This run uses the ASAP7 PDK with modified .lib files. The gates' delay, capacitance and power values were changed, so the results differ from those of the original ASAP7. The other PDK files (.lef, .gds, wire RC) are unchanged.

==> src/rtl/logic_unit_pipe_if.sv <==
// Bundle of the handshake and data signals of logic_unit_pipe.
//   master : upstream source and downstream consumer side (drives in_valid,
//            A, B, op, out_ready; observes everything else)
//   slave  : the pipeline itself
// Members:
//   in_valid/in_ready   input handshake
//   A, B [WIDTH]        operands
//   op [3]              function select
//   out_valid/out_ready output handshake
//   Y [WIDTH]           result
//   zero, parity, err   result flags
//   op_count [CNT_WIDTH] delivered-beat counter
interface logic_unit_pipe_if #(
  parameter int WIDTH     = 8,
  parameter int CNT_WIDTH = 16
);
  logic                 in_valid;
  logic                 in_ready;
  logic [WIDTH-1:0]     A;
  logic [WIDTH-1:0]     B;
  logic [2:0]           op;
  logic                 out_valid;
  logic                 out_ready;
  logic [WIDTH-1:0]     Y;
  logic                 zero;
  logic                 parity;
  logic                 err;
  logic [CNT_WIDTH-1:0] op_count;

  modport master (
    output in_valid, A, B, op, out_ready,
    input  in_ready, out_valid, Y, zero, parity, err, op_count
  );

  modport slave (
    input  in_valid, A, B, op, out_ready,
    output in_ready, out_valid, Y, zero, parity, err, op_count
  );
endinterface

==> src/rtl/logic_unit_pipe.sv <==
// Two-stage pipelined bitwise logic unit with valid/ready flow control.
// Applies AND/OR/NOT/XOR/NAND/NOR/XNOR (op 0..6) to WIDTH-bit operands;
// op 7 is illegal and yields Y=0 with err set. Each result carries zero
// and parity flags, and op_count counts delivered beats (wrapping).
// Ports:
//   clk    rising-edge clock
//   rst_n  asynchronous active-low reset
//   bus    slave side of logic_unit_pipe_if (handshakes, operands,
//          result, flags, counter)
module logic_unit_pipe #(
  parameter int WIDTH     = 8,
  parameter int CNT_WIDTH = 16
) (
  input logic              clk,
  input logic              rst_n,
  logic_unit_pipe_if.slave bus
);

  localparam logic [2:0] OP_AND  = 3'd0;
  localparam logic [2:0] OP_OR   = 3'd1;
  localparam logic [2:0] OP_NOT  = 3'd2;
  localparam logic [2:0] OP_XOR  = 3'd3;
  localparam logic [2:0] OP_NAND = 3'd4;
  localparam logic [2:0] OP_NOR  = 3'd5;
  localparam logic [2:0] OP_XNOR = 3'd6;

  function automatic logic [WIDTH-1:0] gate_fn(input logic [2:0]       op,
                                               input logic [WIDTH-1:0] a,
                                               input logic [WIDTH-1:0] b);
    logic [WIDTH-1:0] y;
    case (op)
      OP_AND:  y = a & b;
      OP_OR:   y = a | b;
      OP_NOT:  y = ~a;
      OP_XOR:  y = a ^ b;
      OP_NAND: y = ~(a & b);
      OP_NOR:  y = ~(a | b);
      OP_XNOR: y = ~(a ^ b);
      default: y = '0;
    endcase
    return y;
  endfunction

  function automatic logic zero_flag(input logic [WIDTH-1:0] y);
    return ~|y;
  endfunction

  function automatic logic parity_flag(input logic [WIDTH-1:0] y);
    return ^y;
  endfunction

  // Single advance enable for the whole pipe: both stages move together or
  // both hold. It depends only on registered state and out_ready, so there
  // is no path from in_valid to in_ready.
  logic adv;

  logic                 vld_p1_q;
  logic [WIDTH-1:0]     a_p1_q;
  logic [WIDTH-1:0]     b_p1_q;
  logic [2:0]           op_p1_q;

  logic                 vld_p2_q;
  logic [WIDTH-1:0]     y_p2_q;
  logic                 zero_p2_q;
  logic                 parity_p2_q;
  logic                 err_p2_q;

  logic [WIDTH-1:0]     y_p2_d;
  logic                 zero_p2_d;
  logic                 parity_p2_d;
  logic                 err_p2_d;

  logic [CNT_WIDTH-1:0] cnt_q;
  logic [CNT_WIDTH-1:0] cnt_d;

  assign adv          = !vld_p2_q || bus.out_ready;
  assign bus.in_ready = adv;

  // ---- stage 1: capture operands ----
  always_ff @(posedge clk or negedge rst_n) begin
    if (!rst_n) begin
      vld_p1_q <= 1'b0;
    end else if (adv) begin
      vld_p1_q <= bus.in_valid;
    end
  end

  // Operand registers carry no reset: they are only consumed when vld_p1_q
  // is set, and that bit is cleared by reset.
  always_ff @(posedge clk) begin
    if (adv) begin
      a_p1_q  <= bus.A;
      b_p1_q  <= bus.B;
      op_p1_q <= bus.op;
    end
  end

  // ---- stage 2: evaluate gate and flags ----
  always_comb begin
    y_p2_d      = gate_fn(op_p1_q, a_p1_q, b_p1_q);
    zero_p2_d   = zero_flag(y_p2_d);
    parity_p2_d = parity_flag(y_p2_d);
    err_p2_d    = (op_p1_q == 3'd7);
  end

  // Result and flags update only when a real beat moves in, so they keep
  // their reset values until the first beat and never pick up bubble data.
  always_ff @(posedge clk or negedge rst_n) begin
    if (!rst_n) begin
      vld_p2_q    <= 1'b0;
      y_p2_q      <= '0;
      zero_p2_q   <= 1'b0;
      parity_p2_q <= 1'b0;
      err_p2_q    <= 1'b0;
    end else if (adv) begin
      vld_p2_q <= vld_p1_q;
      if (vld_p1_q) begin
        y_p2_q      <= y_p2_d;
        zero_p2_q   <= zero_p2_d;
        parity_p2_q <= parity_p2_d;
        err_p2_q    <= err_p2_d;
      end
    end
  end

  // ---- output side: delivered-beat counter ----
  always_comb begin
    cnt_d = cnt_q;
    if (vld_p2_q && bus.out_ready) begin
      cnt_d = cnt_q + 1'b1;
    end
  end

  always_ff @(posedge clk or negedge rst_n) begin
    if (!rst_n) begin
      cnt_q <= '0;
    end else begin
      cnt_q <= cnt_d;
    end
  end

  assign bus.out_valid = vld_p2_q;
  assign bus.Y         = y_p2_q;
  assign bus.zero      = zero_p2_q;
  assign bus.parity    = parity_p2_q;
  assign bus.err       = err_p2_q;
  assign bus.op_count  = cnt_q;

endmodule

==> src/flat_wrapper.sv <==
// flat-port wrapper written by rule: the top's interface ports become plain ports
module logic_unit_pipe_flat 
#(
  parameter int WIDTH     = 8,
  parameter int CNT_WIDTH = 16
)
  (clk, rst_n, bus_in_valid, bus_A, bus_B, bus_op, bus_out_ready, bus_in_ready, bus_out_valid, bus_Y, bus_zero, bus_parity, bus_err, bus_op_count);
  logic_unit_pipe_if #(.WIDTH(WIDTH), .CNT_WIDTH(CNT_WIDTH)) bus_i ();
  input logic clk;
  input logic rst_n;
  input wire logic [$bits(bus_i.in_valid)-1:0] bus_in_valid;
  input wire logic [$bits(bus_i.A)-1:0] bus_A;
  input wire logic [$bits(bus_i.B)-1:0] bus_B;
  input wire logic [$bits(bus_i.op)-1:0] bus_op;
  input wire logic [$bits(bus_i.out_ready)-1:0] bus_out_ready;
  output wire logic [$bits(bus_i.in_ready)-1:0] bus_in_ready;
  output wire logic [$bits(bus_i.out_valid)-1:0] bus_out_valid;
  output wire logic [$bits(bus_i.Y)-1:0] bus_Y;
  output wire logic [$bits(bus_i.zero)-1:0] bus_zero;
  output wire logic [$bits(bus_i.parity)-1:0] bus_parity;
  output wire logic [$bits(bus_i.err)-1:0] bus_err;
  output wire logic [$bits(bus_i.op_count)-1:0] bus_op_count;
  assign bus_i.in_valid = bus_in_valid;
  assign bus_i.A = bus_A;
  assign bus_i.B = bus_B;
  assign bus_i.op = bus_op;
  assign bus_i.out_ready = bus_out_ready;
  assign bus_in_ready = bus_i.in_ready;
  assign bus_out_valid = bus_i.out_valid;
  assign bus_Y = bus_i.Y;
  assign bus_zero = bus_i.zero;
  assign bus_parity = bus_i.parity;
  assign bus_err = bus_i.err;
  assign bus_op_count = bus_i.op_count;
  logic_unit_pipe #(.WIDTH(WIDTH), .CNT_WIDTH(CNT_WIDTH)) u_core (.clk(clk), .rst_n(rst_n), .bus(bus_i));
endmodule
==> config.mk <==
export PLATFORM = asap7
export DESIGN_NAME = logic_unit_pipe_flat
export DESIGN_NICKNAME = d
export VERILOG_FILES = /design/src/rtl/logic_unit_pipe_if.sv /design/src/rtl/logic_unit_pipe.sv /design/src/flat_wrapper.sv
export SDC_FILE = /design/constraint.sdc
export NUM_CORES = 1
export LEC_CHECK = 0
export BUFFER_PORTS_ARGS = -buffer_cell BUFx2_ASAP7_75t_R
export CAP_MARGIN = 30
export CORE_ASPECT_RATIO = 0.5
export CORE_UTILIZATION = 45
export CORNER = WC
export CTS_CLUSTER_DIAMETER = 10
export CTS_CLUSTER_SIZE = 25
export DETAILED_ROUTE_END_ITERATION = 8
export GPL_TIMING_DRIVEN = 0
export MAX_ROUTING_LAYER = M5
export PLACE_DENSITY = 0.64
export REMOVE_ABC_BUFFERS = 1
export SETUP_SLACK_MARGIN = 15.0
export SKIP_LAST_GASP = 1
export SYNTH_ARGS = -nofsm -noshare
export SYNTH_HDL_FRONTEND = slang
export SYNTH_SLANG_ARGS = --single-unit
export WC_NLDM_LIB_FILES = /design/modified/asap7sc7p5t_AO_RVT_SS_nldm_211120.lib /design/modified/asap7sc7p5t_INVBUF_RVT_SS_nldm_220122.lib /design/modified/asap7sc7p5t_OA_RVT_SS_nldm_211120.lib /design/modified/asap7sc7p5t_SIMPLE_RVT_SS_nldm_211120.lib /design/modified/asap7sc7p5t_SEQ_RVT_SS_nldm_220123.lib
==> constraint.sdc <==
# times in ps, capacitances in fF
create_clock -name clk -period 1890 [get_ports clk]
set_clock_uncertainty 5 [all_clocks]
set_input_delay 189 -clock clk [delete_from_list [all_inputs] [get_ports clk]]
set_output_delay 189 -clock clk [all_outputs]
set_load 1 [all_outputs]
==> asap7_excerpts/config.mk <==
# From asap7/config.mk (excerpt)
# The design's config.mk overrides what is set with ?=.
export DONT_USE_CELLS          = *x1p*_ASAP7* *xp*_ASAP7*
export DONT_USE_CELLS          += SDF* ICG*
export PLACE_DENSITY ?= 0.60
export MIN_ROUTING_LAYER       ?= M2
export MIN_CLK_ROUTING_LAYER   ?= M4
export MAX_ROUTING_LAYER       ?= M7
==> asap7_excerpts/tech.lef <==
# From asap7/lef/asap7_tech_1x_201209.lef (excerpt)
LAYER M2
  TYPE ROUTING ;
  DIRECTION HORIZONTAL ;
  WIDTH 0.018 ;
  PITCH 0.045 0.036 ;
END M2
LAYER M3
  TYPE ROUTING ;
  DIRECTION VERTICAL ;
  PITCH 0.036 ;
  WIDTH 0.018 ;
END M3
LAYER M4
  TYPE ROUTING ;
  DIRECTION HORIZONTAL ;
  PITCH 0.048 ;
  WIDTH 0.024 ;
END M4
LAYER M5
  TYPE ROUTING ;
  DIRECTION VERTICAL ;
  PITCH 0.048 ;
  WIDTH 0.024 ;
END M5
LAYER M6
  TYPE ROUTING ;
  DIRECTION HORIZONTAL ;
  PITCH 0.064 ;
  WIDTH 0.032 ;
END M6
LAYER M7
  TYPE ROUTING ;
  DIRECTION VERTICAL ;
  PITCH 0.064 ;
  WIDTH 0.032 ;
  TYPE ROUTING ;
  DIRECTION VERTICAL ;
END M7
# From asap7/lef/asap7sc7p5t_28_R_1x_220121a.lef (excerpt)
SITE asap7sc7p5t
  CLASS CORE ;
  SIZE 0.054 BY 0.270 ;
END asap7sc7p5t
==> asap7_excerpts/setRC.tcl <==
# From asap7/setRC.tcl (excerpt)
# Resistance in kohm and capacitance in fF, per um of wire. Final timing uses extracted values instead.
set_layer_rc -layer M2 -resistance 4.62311E-02 -capacitance 1.84542E-01
set_layer_rc -layer M3 -resistance 3.63251E-02 -capacitance 1.53955E-01
set_layer_rc -layer M4 -resistance 2.03083E-02 -capacitance 1.89434E-01
set_layer_rc -layer M5 -resistance 1.93005E-02 -capacitance 1.71593E-01
set_layer_rc -layer M6 -resistance 1.18619E-02 -capacitance 1.76146E-01
set_layer_rc -layer M7 -resistance 1.25311E-02 -capacitance 1.47030E-01
set_wire_rc -signal -resistance 3.23151E-02 -capacitance 1.73323E-01
set_wire_rc -clock -resistance 5.13971E-02 -capacitance 1.44549E-01
==> asap7_excerpts/modified/cells.lib <==
/* Modified .lib (not the original ASAP7 values) */
/* Excerpt of the modified library that the flow read. It holds, for a selection of cell families,
   the type with the most instances after synthesis of the first run. It also covers part of the
   worst setup path after synthesis of the first run. Some of that path's arcs have their delay
   table, with only the index points near the path's slews and loads. Of an arc's conditions, only
   those that set its delay on the path are kept. The other tables are samples, cut to their first
   index points. All files have the units and conditions of the first. Everything else is left out.
   */
/* /design/modified/asap7sc7p5t_AO_RVT_SS_nldm_211120.lib (modified) */
library (asap7sc7p5t_AO_RVT_SS_nldm_211120) {
  delay_model : table_lookup;
  capacitive_load_unit (1,ff);
  leakage_power_unit : "1pW";
  time_unit : "1ps";
  voltage_unit : "1V";
  input_threshold_pct_fall : 50;
  input_threshold_pct_rise : 50;
  nom_voltage : 0.63;
  output_threshold_pct_fall : 50;
  output_threshold_pct_rise : 50;
  slew_lower_threshold_pct_fall : 10;
  slew_lower_threshold_pct_rise : 10;
  slew_upper_threshold_pct_fall : 90;
  slew_upper_threshold_pct_rise : 90;
  lu_table_template (delay_template_7x7_x1) {
    variable_1 : input_net_transition;
    variable_2 : total_output_net_capacitance;
  }
  power_lut_template (power_template_7x7_x1) {
    variable_1 : input_transition_time;
    variable_2 : total_output_net_capacitance;
  }
  cell (AO21x1_ASAP7_75t_R) {
    area : 0.08748;
    leakage_power () {
      value : 1787.04;
    }
    pin (Y) {
      direction : output;
      function : "(A1 * A2) + (B)";
      timing () {
        related_pin : "A1";
        timing_sense : positive_unate;
        timing_type : combinational;
        cell_rise (delay_template_7x7_x1) {
          index_1 ("5, 10, 20");
          index_2 ("0.72, 1.44");
          values ( \
            "25.7569, 31.2378", \
            "27.075, 32.5591", \
            "29.6243, 35.0726" \
          );
        }
      }
      internal_power () {
        related_pin : "B";
        when : "(!A1 * !A2)";
        rise_power (power_template_7x7_x1) {
          index_1 ("5, 10, 20");
          index_2 ("0.72, 1.44, 2.88");
          values ( \
            "0.073485, 0.0758956, 0.0777379", \
            "0.0713564, 0.0738603, 0.0758767", \
            "0.0674427, 0.0696582, 0.0721668" \
          );
        }
      }
    }
    pin (A1) {
      direction : input;
      capacitance : 0.674003;
      rise_capacitance : 0.674003;
      fall_capacitance : 0.664249;
    }
    pin (A2) {
      direction : input;
      capacitance : 0.69201;
      rise_capacitance : 0.691698;
      fall_capacitance : 0.69201;
    }
    pin (B) {
      direction : input;
      capacitance : 0.693175;
      rise_capacitance : 0.688197;
      fall_capacitance : 0.693175;
    }
  }
}
/* /design/modified/asap7sc7p5t_INVBUF_RVT_SS_nldm_220122.lib (modified) */
library (asap7sc7p5t_INVBUF_RVT_SS_nldm_211120) {
  lu_table_template (delay_template_7x7_x1) {
    variable_1 : input_net_transition;
    variable_2 : total_output_net_capacitance;
  }
  cell (BUFx2_ASAP7_75t_R) {
    area : 0.0729;
    leakage_power () {
      value : 2149.93;
    }
    pin (Y) {
      direction : output;
      function : "A";
      timing () {
        related_pin : "A";
        timing_sense : positive_unate;
        timing_type : combinational;
        cell_rise (delay_template_7x7_x1) {
          index_1 ("5, 10, 20");
          index_2 ("1.44, 2.88");
          values ( \
            "26.8478, 32.6753", \
            "28.9346, 34.7882", \
            "32.8867, 38.6874" \
          );
        }
      }
    }
    pin (A) {
      direction : input;
      capacitance : 0.62806;
      rise_capacitance : 0.62806;
      fall_capacitance : 0.627905;
    }
  }
  cell (INVx1_ASAP7_75t_R) {
    area : 0.04374;
    leakage_power () {
      value : 551.583;
    }
    pin (Y) {
      direction : output;
      function : "!A";
      timing () {
        related_pin : "A";
        timing_sense : negative_unate;
        timing_type : combinational;
        cell_fall (delay_template_7x7_x1) {
          index_1 ("5, 10");
          index_2 ("1.44, 2.88");
          values ( \
            "13.0365, 20.8432", \
            "15.092, 22.9728" \
          );
        }
      }
    }
    pin (A) {
      direction : input;
      capacitance : 0.515102;
      rise_capacitance : 0.515102;
      fall_capacitance : 0.51452;
    }
  }
}
/* /design/modified/asap7sc7p5t_OA_RVT_SS_nldm_211120.lib (modified) */
library (asap7sc7p5t_OA_RVT_SS_nldm_211120) {
  lu_table_template (delay_template_7x7_x1) {
    variable_1 : input_net_transition;
    variable_2 : total_output_net_capacitance;
  }
  cell (OA211x2_ASAP7_75t_R) {
    area : 0.11664;
    leakage_power () {
      value : 2514.09;
    }
    pin (Y) {
      direction : output;
      function : "(A1 * B * C) + (A2 * B * C)";
      timing () {
        related_pin : "A1";
        timing_sense : positive_unate;
        timing_type : combinational;
        cell_rise (delay_template_7x7_x1) {
          index_1 ("5, 10");
          index_2 ("1.44, 2.88");
          values ( \
            "37.4556, 43.9148", \
            "38.8292, 45.2726" \
          );
        }
      }
    }
    pin (A1) {
      direction : input;
      capacitance : 0.425367;
      rise_capacitance : 0.423051;
      fall_capacitance : 0.425367;
    }
    pin (A2) {
      direction : input;
      capacitance : 0.452519;
      rise_capacitance : 0.452519;
      fall_capacitance : 0.452096;
    }
    pin (B) {
      direction : input;
      capacitance : 0.343045;
      rise_capacitance : 0.343045;
      fall_capacitance : 0.338339;
    }
    pin (C) {
      direction : input;
      capacitance : 0.352647;
      rise_capacitance : 0.352647;
      fall_capacitance : 0.346173;
    }
  }
}
/* /design/modified/asap7sc7p5t_SIMPLE_RVT_SS_nldm_211120.lib (modified) */
library (asap7sc7p5t_SIMPLE_RVT_SS_nldm_211120) {
  lu_table_template (delay_template_7x7_x1) {
    variable_1 : input_net_transition;
    variable_2 : total_output_net_capacitance;
  }
  power_lut_template (power_template_7x7_x1) {
    variable_1 : input_transition_time;
    variable_2 : total_output_net_capacitance;
  }
  cell (AND4x1_ASAP7_75t_R) {
    area : 0.10206;
    leakage_power () {
      value : 1660.08;
    }
    pin (Y) {
      direction : output;
      function : "(A * B * C * D)";
      timing () {
        related_pin : "A";
        timing_sense : positive_unate;
        timing_type : combinational;
        cell_rise (delay_template_7x7_x1) {
          index_1 ("5, 10");
          index_2 ("0.72, 1.44, 2.88");
          values ( \
            "56.0313, 65.347, 81.1555", \
            "57.5163, 66.7989, 82.4894" \
          );
        }
      }
    }
    pin (A) {
      direction : input;
      capacitance : 0.575183;
      rise_capacitance : 0.574499;
      fall_capacitance : 0.575183;
    }
    pin (B) {
      direction : input;
      capacitance : 0.531379;
      rise_capacitance : 0.531379;
      fall_capacitance : 0.522217;
    }
    pin (C) {
      direction : input;
      capacitance : 0.527601;
      rise_capacitance : 0.527601;
      fall_capacitance : 0.516847;
    }
    pin (D) {
      direction : input;
      capacitance : 0.54754;
      rise_capacitance : 0.54754;
      fall_capacitance : 0.535394;
    }
  }
  cell (NAND2x1_ASAP7_75t_R) {
    area : 0.08748;
    leakage_power () {
      value : 795.522;
    }
    pin (Y) {
      direction : output;
      function : "(!A) + (!B)";
      timing () {
        related_pin : "A";
        timing_sense : negative_unate;
        timing_type : combinational;
        cell_rise (delay_template_7x7_x1) {
          index_1 ("5, 10, 20");
          index_2 ("0.72, 1.44, 2.88");
          values ( \
            "21.8895, 28.8303, 42.4196", \
            "24.2939, 31.2943, 44.94", \
            "29.4672, 36.4252, 50.0713" \
          );
        }
      }
    }
    pin (A) {
      direction : input;
      capacitance : 0.924899;
      rise_capacitance : 0.924899;
      fall_capacitance : 0.89242;
    }
    pin (B) {
      direction : input;
      capacitance : 0.924444;
      rise_capacitance : 0.924352;
      fall_capacitance : 0.924444;
    }
  }
  cell (NOR2x1_ASAP7_75t_R) {
    area : 0.08748;
    leakage_power () {
      value : 1325.48;
    }
    pin (Y) {
      direction : output;
      function : "(!A * !B)";
      timing () {
        related_pin : "B";
        timing_sense : negative_unate;
        timing_type : combinational;
        cell_rise (delay_template_7x7_x1) {
          index_1 ("40, 80");
          index_2 ("1.44, 2.88");
          values ( \
            "25.5188, 35.1123", \
            "32.103, 45.0889" \
          );
        }
      }
    }
    pin (A) {
      direction : input;
      capacitance : 1.21286;
      rise_capacitance : 1.17789;
      fall_capacitance : 1.21286;
    }
    pin (B) {
      direction : input;
      capacitance : 1.23279;
      rise_capacitance : 1.23279;
      fall_capacitance : 1.23057;
    }
  }
  cell (OR3x1_ASAP7_75t_R) {
    area : 0.08748;
    leakage_power () {
      value : 1141.65;
    }
    pin (Y) {
      direction : output;
      function : "(A) + (B) + (C)";
      internal_power () {
        related_pin : "C";
        rise_power (power_template_7x7_x1) {
          index_1 ("5, 10, 20");
          index_2 ("0.72, 1.44");
          values ( \
            "0.0763856, 0.0791253", \
            "0.0748588, 0.0775994", \
            "0.0711145, 0.0734213" \
          );
        }
      }
    }
    pin (A) {
      direction : input;
      capacitance : 0.609589;
      rise_capacitance : 0.609589;
      fall_capacitance : 0.608767;
    }
    pin (B) {
      direction : input;
      capacitance : 0.567102;
      rise_capacitance : 0.559783;
      fall_capacitance : 0.567102;
    }
    pin (C) {
      direction : input;
      capacitance : 0.567681;
      rise_capacitance : 0.557764;
      fall_capacitance : 0.567681;
    }
  }
  cell (OR4x1_ASAP7_75t_R) {
    area : 0.10206;
    pin (Y) {
      direction : output;
      function : "(A) + (B) + (C) + (D)";
      timing () {
        related_pin : "D";
        timing_sense : positive_unate;
        timing_type : combinational;
        cell_fall (delay_template_7x7_x1) {
          index_1 ("40, 80");
          index_2 ("2.88, 5.76");
          values ( \
            "72.1669, 87.3817", \
            "77.2625, 92.5652" \
          );
        }
      }
    }
    pin (A) {
      direction : input;
      capacitance : 0.614927;
      rise_capacitance : 0.614927;
      fall_capacitance : 0.611799;
    }
    pin (B) {
      direction : input;
      capacitance : 0.565967;
      rise_capacitance : 0.558864;
      fall_capacitance : 0.565967;
    }
    pin (C) {
      direction : input;
      capacitance : 0.561497;
      rise_capacitance : 0.552721;
      fall_capacitance : 0.561497;
    }
    pin (D) {
      direction : input;
      capacitance : 0.58269;
      rise_capacitance : 0.571973;
      fall_capacitance : 0.58269;
    }
  }
  cell (OR5x1_ASAP7_75t_R) {
    area : 0.11664;
    pin (Y) {
      direction : output;
      function : "(A) + (B) + (C) + (D) + (E)";
      timing () {
        related_pin : "D";
        timing_sense : positive_unate;
        timing_type : combinational;
        cell_fall (delay_template_7x7_x1) {
          index_1 ("20, 40");
          index_2 ("2.88, 5.76");
          values ( \
            "82.7154, 99.1491", \
            "85.6986, 102.143" \
          );
        }
      }
    }
    pin (A) {
      direction : input;
      capacitance : 0.536194;
      rise_capacitance : 0.536194;
      fall_capacitance : 0.533883;
    }
    pin (B) {
      direction : input;
      capacitance : 0.48256;
      rise_capacitance : 0.475638;
      fall_capacitance : 0.48256;
    }
    pin (C) {
      direction : input;
      capacitance : 0.480845;
      rise_capacitance : 0.471834;
      fall_capacitance : 0.480845;
    }
    pin (D) {
      direction : input;
      capacitance : 0.482266;
      rise_capacitance : 0.471652;
      fall_capacitance : 0.482266;
    }
    pin (E) {
      direction : input;
      capacitance : 0.523554;
      rise_capacitance : 0.511842;
      fall_capacitance : 0.523554;
    }
  }
  cell (TIEHIx1_ASAP7_75t_R) {
    area : 0.04374;
    leakage_power () {
      value : 0.970527;
    }
    pin (H) {
      direction : output;
      function : "1";
    }
  }
  cell (XNOR2x1_ASAP7_75t_R) {
    area : 0.17496;
    pin (Y) {
      direction : output;
      function : "(A * B) + (!A * !B)";
      timing () {
        related_pin : "B";
        timing_sense : positive_unate;
        timing_type : combinational;
        when : "A";
        cell_rise (delay_template_7x7_x1) {
          index_1 ("20, 40");
          index_2 ("0.72, 1.44");
          values ( \
            "50.7222, 55.913", \
            "58.4258, 63.56" \
          );
        }
      }
    }
    pin (A) {
      direction : input;
      capacitance : 1.88069;
      rise_capacitance : 1.86455;
      fall_capacitance : 1.88069;
    }
    pin (B) {
      direction : input;
      capacitance : 1.89259;
      rise_capacitance : 1.88482;
      fall_capacitance : 1.89259;
    }
  }
  cell (XNOR2x2_ASAP7_75t_R) {
    area : 0.16038;
    leakage_power () {
      value : 3575.16;
    }
    pin (Y) {
      direction : output;
      function : "(A * B) + (!A * !B)";
    }
    pin (A) {
      direction : input;
      capacitance : 1.21796;
      rise_capacitance : 1.21686;
      fall_capacitance : 1.21796;
    }
    pin (B) {
      direction : input;
      capacitance : 1.15937;
      rise_capacitance : 1.15937;
      fall_capacitance : 1.04442;
    }
  }
}
/* /design/modified/asap7sc7p5t_SEQ_RVT_SS_nldm_220123.lib (modified) */
library (asap7sc7p5t_SEQ_RVT_SS_nldm_220123) {
  lu_table_template (delay_template_7x7) {
    variable_1 : input_net_transition;
    variable_2 : total_output_net_capacitance;
  }
  power_lut_template (passive_power_template_7x1) {
    variable_1 : input_transition_time;
  }
  cell (DFFASRHQNx1_ASAP7_75t_R) {
    area : 0.37908;
    leakage_power () {
      value : 4364.79;
    }
    pin (QN) {
      direction : output;
      function : "IQN";
      timing () {
        related_pin : "CLK";
        timing_sense : non_unate;
        timing_type : rising_edge;
        cell_rise (delay_template_7x7) {
          index_1 ("5, 10");
          index_2 ("0.72, 1.44, 2.88");
          values ( \
            "91.2474, 101.086, 117.4", \
            "93.4763, 103.332, 119.641" \
          );
        }
      }
    }
    pin (CLK) {
      direction : input;
      capacitance : 0.48172;
      rise_capacitance : 0.48172;
      fall_capacitance : 0.48107;
      internal_power () {
        when : "(!D * !RESETN * !SETN * !QN)";
        rise_power (passive_power_template_7x1) {
          index_1 ("5, 10");
          values ( \
            "0.133729, 0.132738" \
          );
        }
      }
    }
    pin (D) {
      direction : input;
      capacitance : 0.58587;
      rise_capacitance : 0.58587;
      fall_capacitance : 0.579079;
    }
    pin (RESETN) {
      direction : input;
      capacitance : 0.781468;
      rise_capacitance : 0.781468;
      fall_capacitance : 0.778183;
    }
    pin (SETN) {
      direction : input;
      capacitance : 1.13932;
      rise_capacitance : 1.13932;
      fall_capacitance : 1.13875;
    }
    ff (IQN,IQNN) {
      clear : "!SETN";
      clocked_on : "CLK";
      next_state : "!D";
      preset : "!RESETN";
    }
  }
}
Results with the modified .lib:
* Word-level counts from Yosys, hierarchy flattened *
Cells that the tools add are included.

storage, ports and cells
  register bits after elaboration = 48
  latch bits = 0
  bits in writable memories = 0
  memory bits (read-only) = 0
  input bits = 23
  output and inout bits = 29
  logic and storage cells = 34
  memories kept = 0

operators by class
  add/sub/neg operators = 1
  multiply operators = 0
  divide/modulo/power cells = 0
  magnitude comparators = 0
  eq/ne operators = 7
  shifts and indexed selects = 0
  mux-type cells = 1
  bitwise logic cells = 7
  reduce and logical (&&, ||, !) cells = 8

operator list
  kind                     count
  $pmux W8 S7              1
  $not A8 Y8               4
  $add A16 B1 Y16 const B  1
  $eq A3 B3 Y1 const B     4
  $and A8 B8 Y8            1
  $or A8 B8 Y8             1
  $reduce_or A8 Y1         1
  $reduce_xor A8 Y1        1
  $xor A8 B8 Y8            1
  $eq A3 B2 Y1 const B     2
  $eq A3 B1 Y1 const B     1
  $logic_not A3 Y1         1
  $logic_not A1 Y1         2
  $reduce_and A2 Y1        1
  $logic_and A1 B1 Y1      1
  $logic_or A1 B1 Y1       1

* Depth between registers and ports, before layout *
Gate-level depths: netlist of the first run.

  depth in word-level cells = 5
  depth in mapped cells = 9
  depth with buffers taken out = 7

* Worst setup path after synthesis of the first run *
Ideal clock, no wire load.

  kind = input to register
  from = input bus_out_ready
  to = register u_core.cnt_q[15] (netlist: u_core.bus.op_count[15])
  setup time = 53.0 ps
  arrival time = 596.1 ps
  data required time = 1832.0 ps
  setup slack = 1235.9 ps
  stages on the path = 7
  path buffers = 0
  cell sequence = INVx1 -> OR5x1 -> OR4x1 -> OR4x1 -> OR4x1 -> NOR2x1 -> XNOR2x1

between the ends
  longest elaborated chain between the ends = 1

RTL lines
  what                  line                    text
  from (decl)           flat_wrapper.sv:15      input wire logic [$bits(bus_i.out_ready)-1:0] bus_out_ready;
  $logic_and A1 B1 Y1   logic_unit_pipe.sv:129  if (vld_p2_q && bus.out_ready) begin
  to (signal assigned)  logic_unit_pipe.sv:138  cnt_q <= cnt_d;
  to (decl)             logic_unit_pipe.sv:73   logic [CNT_WIDTH-1:0] cnt_q;

Every way passes these cells.
A chain may end at the register's enable or synchronous reset.

* Worst setup path in the final report of the first run *
  from = register u_core.op_p1_q[1]
  to = register u_core.parity_p2_q (netlist: u_core.bus.parity)

between the ends
  longest elaborated chain between the ends = 3
  elaborated cells between the ends (all ways) = 9
  those cells by class = eq/ne: 6; mux: 1; reduce/logical: 2

RTL lines
  what                                        line                    text
  from (decl)                                 logic_unit_pipe.sv:60   logic [2:0] op_p1_q;
  from (signal assigned)                      logic_unit_pipe.sv:94   op_p1_q <= bus.op;
  $eq A3 B3 Y1, or another cell as far along  logic_unit_pipe.sv:31   case (op)
  $pmux W8 S7 (*)                             logic_unit_pipe.sv:31
  $reduce_xor A8 Y1 (*)                       logic_unit_pipe.sv:49   return ^y;
  to (signal assigned)                        logic_unit_pipe.sv:120  parity_p2_q <= parity_p2_d;
  to (decl)                                   logic_unit_pipe.sv:65   logic parity_p2_q;

Mark *: on every way between the ends. The rest lies on a longest branch, timed or not.

* Cells and area after synthesis of the first run, for the excerpt's cell types *
instances and area
  cell              count  area (um2)
  INVx1             41     1.793
  OR3x1             39     3.412
  DFFASRHQNx1       29     10.993
  AO21x1            29     2.537
  BUFx2             23     1.677
  NOR2x1            22     1.925
  AND4x1            16     1.633
  OA211x2           15     1.750
  XNOR2x2           11     1.764
  OR4x1             4      0.408
  NAND2x1           4      0.350
  XNOR2x1           2      0.350
  OR5x1             1      0.117
  TIEHIx1           1      0.044
  other types (13)  100    15.790
  total             337    44.542

* Slew, load and delay along the worst setup path after synthesis of the first run *
Ideal clock, no wire load.

start of the path
  kind = input to register
  arrival at the input port = 189.0 ps

arc by arc
  cell     pins    edge in and out  input transition (ps)  fanout  output load (fF)  arc delay (ps)  output arrival (ps)
  INVx1    A to Y  rise to fall     0.0                    3       1.62              11.9            200.9
  OR5x1    D to Y  fall to fall     20.5                   4       3.01              83.6            284.5
  OR4x1    D to Y  fall to fall     46.1                   4       3.43              75.8            360.3
  OR4x1    D to Y  fall to fall     45.6                   4       3.43              75.8            436.1
  OR4x1    D to Y  fall to fall     45.6                   2       3.12              74.2            510.2
  NOR2x1   B to Y  fall to rise     43.1                   1       1.88              29.1            539.3
  XNOR2x1  B to Y  rise to rise     38.2                   1       0.59              56.8            596.1

at the end point
  arrival time = 596.1 ps
  data required time = 1832.0 ps
  setup slack = 1235.9 ps

Results with the modified .lib:
==> impl_metrics.yaml, run 1 <==
cts:
  cts.hold.buffers_added: 0
  clk_latency_ps: 98
  cts_setup_buffers: 0
  htreeDepth: 2
  ctsResizeCount: 0
  cts_made_buffers: 5
  path_clk_slew_ps: 50
  cts_buffer_depth: 2
  clk_root_buffer_cell: "BUFx4"
  clkSinkCount: 48
  cts_tree: "built"
worst_setup_path:
  path_depth: 8
  crit_arrival_ps: 815
  r2r_cells: 8
  startpoint: "u_core.op_p1_q[1]$_DFFE_PP_"
  worstPathRequired_ps: 1951
  r2r_setup_slack_ps: 1136
  critPathMaxStageDelay_ps: 216
  r2r_end: "u_core.bus.parity$_DFFE_PN0P_"
  path_max_fanout: 22
  crit_slowest_cell: "DFFHQNx3"
  startpoint_type: "register"
  reg2reg_from: "u_core.op_p1_q[1]$_DFFE_PP_"
  crit_chain: "BUFx12f -> INVx1 -> AND4x1 -> NOR3x1 -> OA211x2 -> AO211x2 -> AOI211x1 -> OA31x2"
  endpoint_kind: "register"
  critPathBufInv: 2
  endpoint: "u_core.bus.parity$_DFFE_PN0P_"
  cp_top_family: "flip-flops"
  crit_type: "reg -> reg"
yosys:
  netlist_instances: 337
  ys_warn_count: 1
  synth_seq_area_share: 0.371
  ys_async_sr_fraction: 0.604
  synth.distinct_cells: 27
  synthFlopType: "DFFASRHQNx1"
  avgSynthCellArea_um2: 0.132
  ys_top_cells_by_area: "DFFASRHQNx1 25%, DFFHQNx1 12%, OR3x1 7.7%, AO21x1 5.7%, NOR3x1 5.0%"
  synth_top_area_frac: 0.247
  yosysTopAreaCell: "DFFASRHQNx1"
  ys_ff_latch: 48
  synth_area_um2: 44.5
pwr:
  power_leakage_nw: 539
  powerDensity_mw_per_mm2: 1560
  ir_drop_v: 0.000407
drt:
  wl_m2_um: 354
  dr.first_iter.drc_count: 140
  via_count: 3210
  wl_m3_um: 381
  wl_m4_um: 57
  ant_nets: 0
  via_per_inst: 7.05
  wl_per_cell_um: 1.80
  drc: 0
  wl_um: 820
  drt_first_pass_iters: 4
cells_and_area:
  stdcell_area_um2: 50.9
  multiInputGateArea_um2: 24.4
  final_nets: 427
  diodes: 0
  layout.area.seq_um2: 16.6
  drive_above_1_share: 0.328
  nFillCells: 511
  final_util: 0.537
  syn_to_final_growth_pct: 14.2
floorplan:
  core_area_um2: 94.8
  rows: 25
  pin_count: 52
  initial_core_util: 0.470
  die_w_um: 16.1
  die_area_um2: 145
  die_y_um: 9.04
timing:
  slew-limit-headroom: 0.290
  max_freq_mhz: 1330
  slew_violations: 0
  worstMarginPinSlew_ps: 227
  finalHoldViolCount: 0
  setup_violations: 0
  rsz0062_at_grt: "no"
  setup_ws_ps: 1136
  layout_min_cycle_time_ps: 754
  hold_slack_ps: 91.5
  fin_crit_sh: 0.399
  setup_tns_ps: 0
grt:
  grt_usage: 0.0921
  grt_max_degree: 30
  grt_pass1_vias: 2938
  grt_first_pass_wirelength_um: 1350
  grt-ovfl-total: 0
placed_design:
  dpl.hpwl_um: 622
  pre_cts_ws_ps: 1148
  place_congestion: 0.615
  numPortBuffers: 51
  placed_area_um2: 50.1
status:
  outcome: "complete, no violations"
hold_path:
  worstHoldPathCells: 1
  worstHoldPathType: "reg -> reg"
flow_run:
  maxCapViolations: 0
-- layout by cell type, fill, tap and decap left out, types with 2 or more instances in the layout --
master       synthesis  final
AOI211x1             3      3
XNOR2x2             11     11
NAND2x1              4      4
AO21x1              29     29
OR3x1               39     39
BUFx4                0      5
OR2x2                2      2
OR4x1                4      4
DFFHQNx1            19     17
OA211x2             15     15
TIEHIx1              1     29
AND3x1              10     10
INVx4                0      2
INVx2                0      2
AOI21x1              8      8
INVx1               41     40
XNOR2x1              2      2
AO211x2              8      8
NOR2x1              22     22
DFFASRHQNx1         29     29
AND4x1              16     16
OAI21x1              4      4
NOR3x1              14     14
OA21x2              14     14
BUFx2               23     51
AND2x2              15     15
BUFx6f               0      3
-- worst min-delay path by stage --
stage	start	end	slack, ps
4_1_cts	u_core.bus.err$_DFFE_PN0P_	u_core.bus.err$_DFFE_PN0P_	91
3_3_place_gp	u_core.bus.err$_DFFE_PN0P_	u_core.bus.err$_DFFE_PN0P_	92
2_1_floorplan	u_core.bus.err$_DFFE_PN0P_	u_core.bus.err$_DFFE_PN0P_	87
6_report	u_core.bus.err$_DFFE_PN0P_	u_core.bus.err$_DFFE_PN0P_	91
3_5_place_dp	u_core.bus.err$_DFFE_PN0P_	u_core.bus.err$_DFFE_PN0P_	92
5_1_grt	u_core.bus.err$_DFFE_PN0P_	u_core.bus.err$_DFFE_PN0P_	93
-- per-layer routing --
layer,global-route usage,vias to the layer above,part of all wire
M1,-,1263,-
M2,0.165,1742,0.43
M3,0.138,167,0.46
M4,0.0220,38,0.070
M5,0.0193,0,0.032
M6,-,0,0
M7,-,-,0
-- logic make-up after synthesis --
logic type,Yosys count,synth area share
other,1,0.000982
AOI/OAI and AO/OA,83,0.221
buffers and inverters,65,0.0799
DFF,48,0.371
xor gates and xnor gates,13,0.0475
and+or+nand+nor,127,0.280
-- synthesized netlist by cell type (4+ instances only) --
cell,count
AND2x2,15
AND3x1,10
AND4x1,16
AO211x2,8
AO21x1,29
AOI21x1,8
BUFx2,23
DFFASRHQNx1,29
DFFHQNx1,19
INVx1,41
NAND2x1,4
NOR2x1,22
NOR3x1,14
OA211x2,15
OA21x2,14
OAI21x1,4
OR3x1,39
OR4x1,4
XNOR2x2,11
-- worst reg2reg max path: stages (launching register included) --
cell and delay [ps]:
DFFHQNx3 216, BUFx12f 75, INVx1 81, AND4x1 116
NOR3x1 45, OA211x2 69, AO211x2 42, AOI211x1 29
OA31x2 47
-- state kept, by name, summed over array words and instances, names as in the netlist, 3 cells and up --
signal / cells
u_core.bus.Y: 8
u_core.bus.op_count: 16
u_core.a_p1_q: 8
u_core.b_p1_q: 8
u_core.op_p1_q: 3
-- layout make-up --
| class | count | share of cell area |
|---|---|---|
| inverter | 41 | 0.0358 |
| clock inverter | 3 | 0.00430 |
| tap | 50 | 0.0287 |
| sequential | 48 | 0.326 |
| clock buffer | 5 | 0.0100 |
| timing repair buffer | 56 | 0.0903 |
| tie | 29 | 0.0249 |
| multi-input combinational | 223 | 0.480 |
-- stage by stage --
stage	instances	power (W)
global route	455	0.0000830
floorplan	341	0.0000592
CTS	455	0.0000798
finish	455	0.0000792
global placement	442	0.0000675
detailed placement	447	0.0000682
-- report_power, final --
| group | leakage [nW] | total, W | switching [W] | internal (W) |
|---|---|---|---|---|
| registers | 145 | 0.0000266 | 0.00000700 | 0.0000195 |
| logic | 382 | 0.0000409 | 0.0000200 | 0.0000205 |
| clock network | 11.9 | 0.0000117 | 0.00000848 | 0.00000319 |
| total | 539 | 0.0000792 | 0.0000355 | 0.0000432 |
Note: power is estimated with default switching activity, not from simulation.
==> run 2, diff against run 1 <==
PLACE_DENSITY = 0.66   (was 0.64)
clock period = 690 ps   (was 1890 ps; I/O delays follow)
Results with the modified .lib:
==> impl_metrics.yaml, run 2 (synthesized netlist as in run 1, its figures left out) <==
timing:
  slew-limit-headroom: 0.280
  fin_crit_sh: 0.943
  layout_min_cycle_time_ps: 650
  max_freq_mhz: 1540
  rsz0062_at_grt: "no"
  hold_slack_ps: 15.9
  worstMarginPinSlew_ps: 230
  finalHoldViolCount: 0
  slew_violations: 0
  setup_violations: 0
drt:
  wl_um: 831
  wl_m4_um: 73
  wl_m2_um: 352
  via_count: 3249
  dr.first_iter.drc_count: 108
  drc: 0
  wl_m3_um: 377
  drt_first_pass_iters: 3
  ant_nets: 0
  wl_per_cell_um: 1.74
  via_per_inst: 6.81
cells_and_area:
  final_common_cell: "BUFx2"
  drive_above_1_share: 0.372
  layout_common_cells: "73 x BUFx2, 39 x OR3x1, 38 x INVx1"
  nFillCells: 508
  finalNonFillerCells: 477
  diodes: 0
  largest_reg_flops: 16
  final_nets: 449
  syn_to_final_growth_pct: 18.6
pwr:
  p_sw_w: 0.0000989
  power.internal_w: 0.000122
  ir_drop_v: 0.00119
  pwr-share-comb: 0.518
  power_frac_clock: 0.161
  powerDensity_mw_per_mm2: 4200
  power.share.switching: 0.446
  power_leakage_nw: 572
  p_seq_frac: 0.322
worst_setup_path:
  reg2reg_from: "u_core.bus.op_count[2]$_DFFE_PN0P_"
  endpoint: "u_core.bus.op_count[15]$_DFFE_PN0P_"
  crit_slowest_cell: "DFFASRHQNx1"
  cp_top_family: "simple AND/OR/NAND/NOR gates"
  critPathBufInv: 0
  path_max_fanout: 4
  endpoint_kind: "register"
  startpoint: "u_core.bus.op_count[2]$_DFFE_PN0P_"
  startpoint_type: "register"
  r2r_cells: 7
  crit_arrival_ps: 703
  path_depth: 7
  cp_common_cell: "OR4x1"
  r2r_setup_slack_ps: 40
  critPathMaxStageDelay_ps: 141
  r2r_end: "u_core.bus.op_count[15]$_DFFE_PN0P_"
  crit_type: "reg -> reg"
  crit_chain: "OR3x1 -> OR5x1 -> OR4x1 -> OR4x1 -> OR4x1 -> NOR2x1 -> XNOR2x1"
  worstPathRequired_ps: 743
grt:
  grt_max_degree: 30
  grt_first_pass_wirelength_um: 1400
  grt-ovfl-total: 0
  grt_pass1_vias: 3084
  grt_usage: 0.0957
floorplan:
  initial_core_util: 0.470
  die_y_um: 9.04
  die_w_um: 16.1
  rows: 25
  die_area_um2: 145
  pin_count: 52
  core_area_um2: 94.8
placed_design:
  place_congestion: 0.597
  dpl.hpwl_um: 618
  dp.cells: 446
  numPortBuffers: 51
cts:
  cts_made_buffers: 5
  clk_latency_ps: 98
  clk_root_buffer_cell: "BUFx4"
  cts_buffer_depth: 2
  path_clk_slew_ps: 50
  cts_tree: "built"
  htreeDepth: 2
  clkSinkCount: 48
hold_path:
  worstHoldPathType: "in -> async"
flow_run:
  maxCapViolations: 0
status:
  outcome: "complete, no violations"
## run 2: changes by cell type in the layout (fill, tap and decap cells not counted), sizes merged
cell,before,now
INV,44,43
BUF,61,84
## run 2: final cells by class
| cell class | count | area [um2] | share of cell area |
|---|---|---|---|
| Multi-Input combinational cell | 223 | 24.5 | 0.464 |
| Sequential cell | 48 | 16.6 | 0.314 |
| Timing Repair Buffer | 78 | 6.28 | 0.119 |
| Inverter | 41 | 1.85 | 0.0351 |
| Tap cell | 50 | 1.46 | 0.0276 |
| Tie cell | 29 | 1.27 | 0.0240 |
| Clock buffer | 6 | 0.685 | 0.0130 |
| Clock inverter | 2 | 0.204 | 0.00387 |
## run 2: layer usage
metal | GRT usage | vias up | part of all wire
M1 | - | 1308 | -
M2 | 0.172 | 1733 | 0.42
M3 | 0.141 | 175 | 0.45
M4 | 0.0242 | 33 | 0.088
M5 | 0.0217 | 0 | 0.034
M6 | - | 0 | 0
M7 | - | - | 0
## run 2: repair_timing
action                                  in CTS  in global routing
resized for setup                            1                  3
gates cloned                                 0                  0
endpoints found under the hold margin       49                  0
setup buffers                                2                  0
endpoints found under the setup margin       3                  2
hold buffers                                21                  0
## run 2: worst min-delay path by stage
stage | depth (start not counted) | to
after floorplan | 0 | u_core.bus.Y[0]$_DFFE_PN0P_
after global placement | 1 | u_core.bus.err$_DFFE_PN0P_
after detailed placement | 1 | u_core.bus.err$_DFFE_PN0P_
final | 2 | u_core.bus.op_count[10]$_DFFE_PN0P_
after CTS | 3 | u_core.vld_p1_q$_DFFE_PN0P_
after global routing | 3 | u_core.vld_p1_q$_DFFE_PN0P_
## run 2: power by group through the flow
stage | sequential [W] | clock, W | combinational, W
2_1_floorplan | 0.0000734 | 0 | 0.0000880
3_3_place_gp | 0.0000752 | 0 | 0.000109
3_5_place_dp | 0.0000739 | 0 | 0.000112
4_1_cts | 0.0000712 | 0.0000363 | 0.000115
5_1_grt | 0.0000727 | 0.0000384 | 0.000121
6_report | 0.0000714 | 0.0000357 | 0.000115
## run 2: worst reg2reg max path, stage delays in order (launching register included)
cell and delay [ps]:
DFFASRHQNx1 141, OR3x1 54, OR5x1 88, OR4x1 79, OR4x1 80, OR4x1 77
NOR2x1 30, XNOR2x1 58
## run 2: through the flow
step / total power [W] / util / TNS (ps) / worst slack (ps) / instance area (um2)
3_5_place_dp: 0.000186 / 0.528 / -50.3 / -44.5 / 50.1
5_1_grt: 0.000232 / 0.557 / 0 / 22.7 / 52.8
2_1_floorplan: 0.000161 / - / -1214 / -227 / 44.0
6_report: 0.000222 / 0.557 / 0 / 39.6 / 52.8
4_1_cts: 0.000223 / 0.556 / 0 / 27.7 / 52.7
3_3_place_gp: 0.000184 / 0.519 / -2368 / -332 / 49.2
==> run 3, diff against run 2 <==
CORE_MARGIN = 1.5   (was unset)
Results with the modified .lib:
==> impl_metrics.yaml, run 3 (synthesized netlist as in run 1, its figures left out) <==
cts:
  clk_root_buffer_cell: "BUFx4"
  clk_latency_ps: 97
  path_clk_slew_ps: 50
  cts_tree: "built"
  clkSinkCount: 48
  htreeDepth: 2
  cts_buffer_depth: 2
  cts_made_buffers: 5
drt:
  via_per_inst: 6.87
  wl_per_cell_um: 1.80
  ant_nets: 0
  via_count: 3275
  wl_um: 857
  drc: 0
  drt_first_pass_iters: 4
  dr.first_iter.drc_count: 62
cells_and_area:
  stdcell_area_um2: 52.6
  drive_above_1_share: 0.368
  diodes: 0
  final_nets: 449
  largest_reg_flops: 16
  nFillCells: 519
  layout_common_cells: "73 x BUFx2, 39 x INVx1, 39 x OR3x1"
  final_common_cell: "BUFx2"
  syn_to_final_growth_pct: 18.1
worst_setup_path:
  startpoint: "u_core.bus.op_count[1]$_DFFE_PN0P_"
  endpoint_kind: "register"
  critPathMaxStageDelay_ps: 139
  startpoint_type: "register"
  reg2reg_from: "u_core.bus.op_count[1]$_DFFE_PN0P_"
  worstPathRequired_ps: 741
  crit_arrival_ps: 703
  critPathBufInv: 0
  crit_type: "reg -> reg"
  crit_chain: "OR3x1 -> OR5x1 -> OR4x1 -> OR4x1 -> OR4x1 -> NOR2x1 -> XNOR2x1"
  crit_slowest_cell: "DFFASRHQNx1"
  cp_common_cell: "OR4x1"
  cp_top_family: "simple AND/OR/NAND/NOR gates"
  path_max_fanout: 4
pwr:
  power_leakage_nw: 566
  powerDensity_mw_per_mm2: 4150
  ir_drop_v: 0.00110
floorplan:
  die_y_um: 10.0
  core_area_um2: 94.8
  initial_core_util: 0.470
  rows: 25
  die_w_um: 17.1
  die_area_um2: 171
  pin_count: 52
grt:
  grt_max_degree: 30
  grt_usage: 0.0813
  grt_first_pass_wirelength_um: 1410
  grt-ovfl-total: 0
  grt_pass1_vias: 3082
timing:
  setup_tns_ps: 0
  finalHoldViolCount: 0
  worstMarginPinSlew_ps: 233
  max_freq_mhz: 1530
  slew_violations: 0
  fin_crit_sh: 0.946
  rsz0062_at_grt: "no"
  layout_min_cycle_time_ps: 653
  slew-limit-headroom: 0.270
  setup_violations: 0
  hold_slack_ps: 17.2
placed_design:
  placed_area_um2: 50.0
  dpl.hpwl_um: 648
  place_congestion: 0.588
  numPortBuffers: 51
status:
  outcome: "complete, no violations"
hold_path:
  worstHoldPathType: "in -> reg"
  worstHoldStart: "bus_in_valid"
flow_run:
  maxCapViolations: 0
run 3: final cells by class:
type | count | area, um2 | share of cell area
Tie cell | 29 | 1.27 | 0.0241
Sequential cell | 48 | 16.6 | 0.315
Clock inverter | 3 | 0.219 | 0.00416
Multi-Input combinational cell | 223 | 24.5 | 0.465
Inverter | 41 | 1.85 | 0.0352
Tap cell | 50 | 1.46 | 0.0277
Clock buffer | 5 | 0.510 | 0.00970
Timing Repair Buffer | 78 | 6.25 | 0.119
run 3: worst min-delay path: stages:
cell,delay (ps)
BUFx2,25
BUFx2,30
AO21x1,32
run 3: through the flow:
stage	std cells	setup WS (ps)	util	total power, W
global route	477	21.2	0.555	0.000229
detailed placement	446	-46.2	0.528	0.000186
global placement	442	-332	0.519	0.000184
floorplan	341	-227	-	0.000161
CTS	477	25.9	0.554	0.000220
finish	477	37.3	0.555	0.000218
run 3: worst paths after layout:
| path | end | depth (start not counted) | slack (ps) |
|---|---|---|---|
| setup reg to reg | u_core.bus.op_count[15]$_DFFE_PN0P_ | 7 | 37 |
| setup / recovery | u_core.bus.op_count[15]$_DFFE_PN0P_ | 7 | 37 |
| min in group asynchronous | u_core.bus.op_count[9]$_DFFE_PN0P_ | 2 | 19 |
| hold reg to reg | u_core.bus.err$_DFFE_PN0P_ | 1 | 90 |
| max in group asynchronous | u_core.bus.Y[2]$_DFFE_PN0P_ | 2 | 599 |
| hold / removal | u_core.vld_p1_q$_DFFE_PN0P_ | 3 | 17 |
run 3: power breakdown:
part,internal [W],switching (W)
Combinational,0.0000573,0.0000570
Clock,0.00000874,0.0000232
Sequential,0.0000534,0.0000179
Total,0.000119,0.0000981
run 3: layer usage:
metal  routed length (um)  global-route usage  part of all wire  up-vias
M1                      -                   -                 -     1307
M7                      0                   -                 0        -
M5                     36              0.0191             0.042        0
M2                    353               0.147              0.41     1756
M6                      0                   -                 0        0
M3                    402               0.121              0.47      171
M4                     65              0.0178             0.076       41
run 3: repair_timing:
item	in CTS	in global routing
setup buffers	2	0
endpoints found under the hold margin	49	0
endpoints found under the setup margin	3	2
hold buffers	21	0
gates resized for setup	1	2
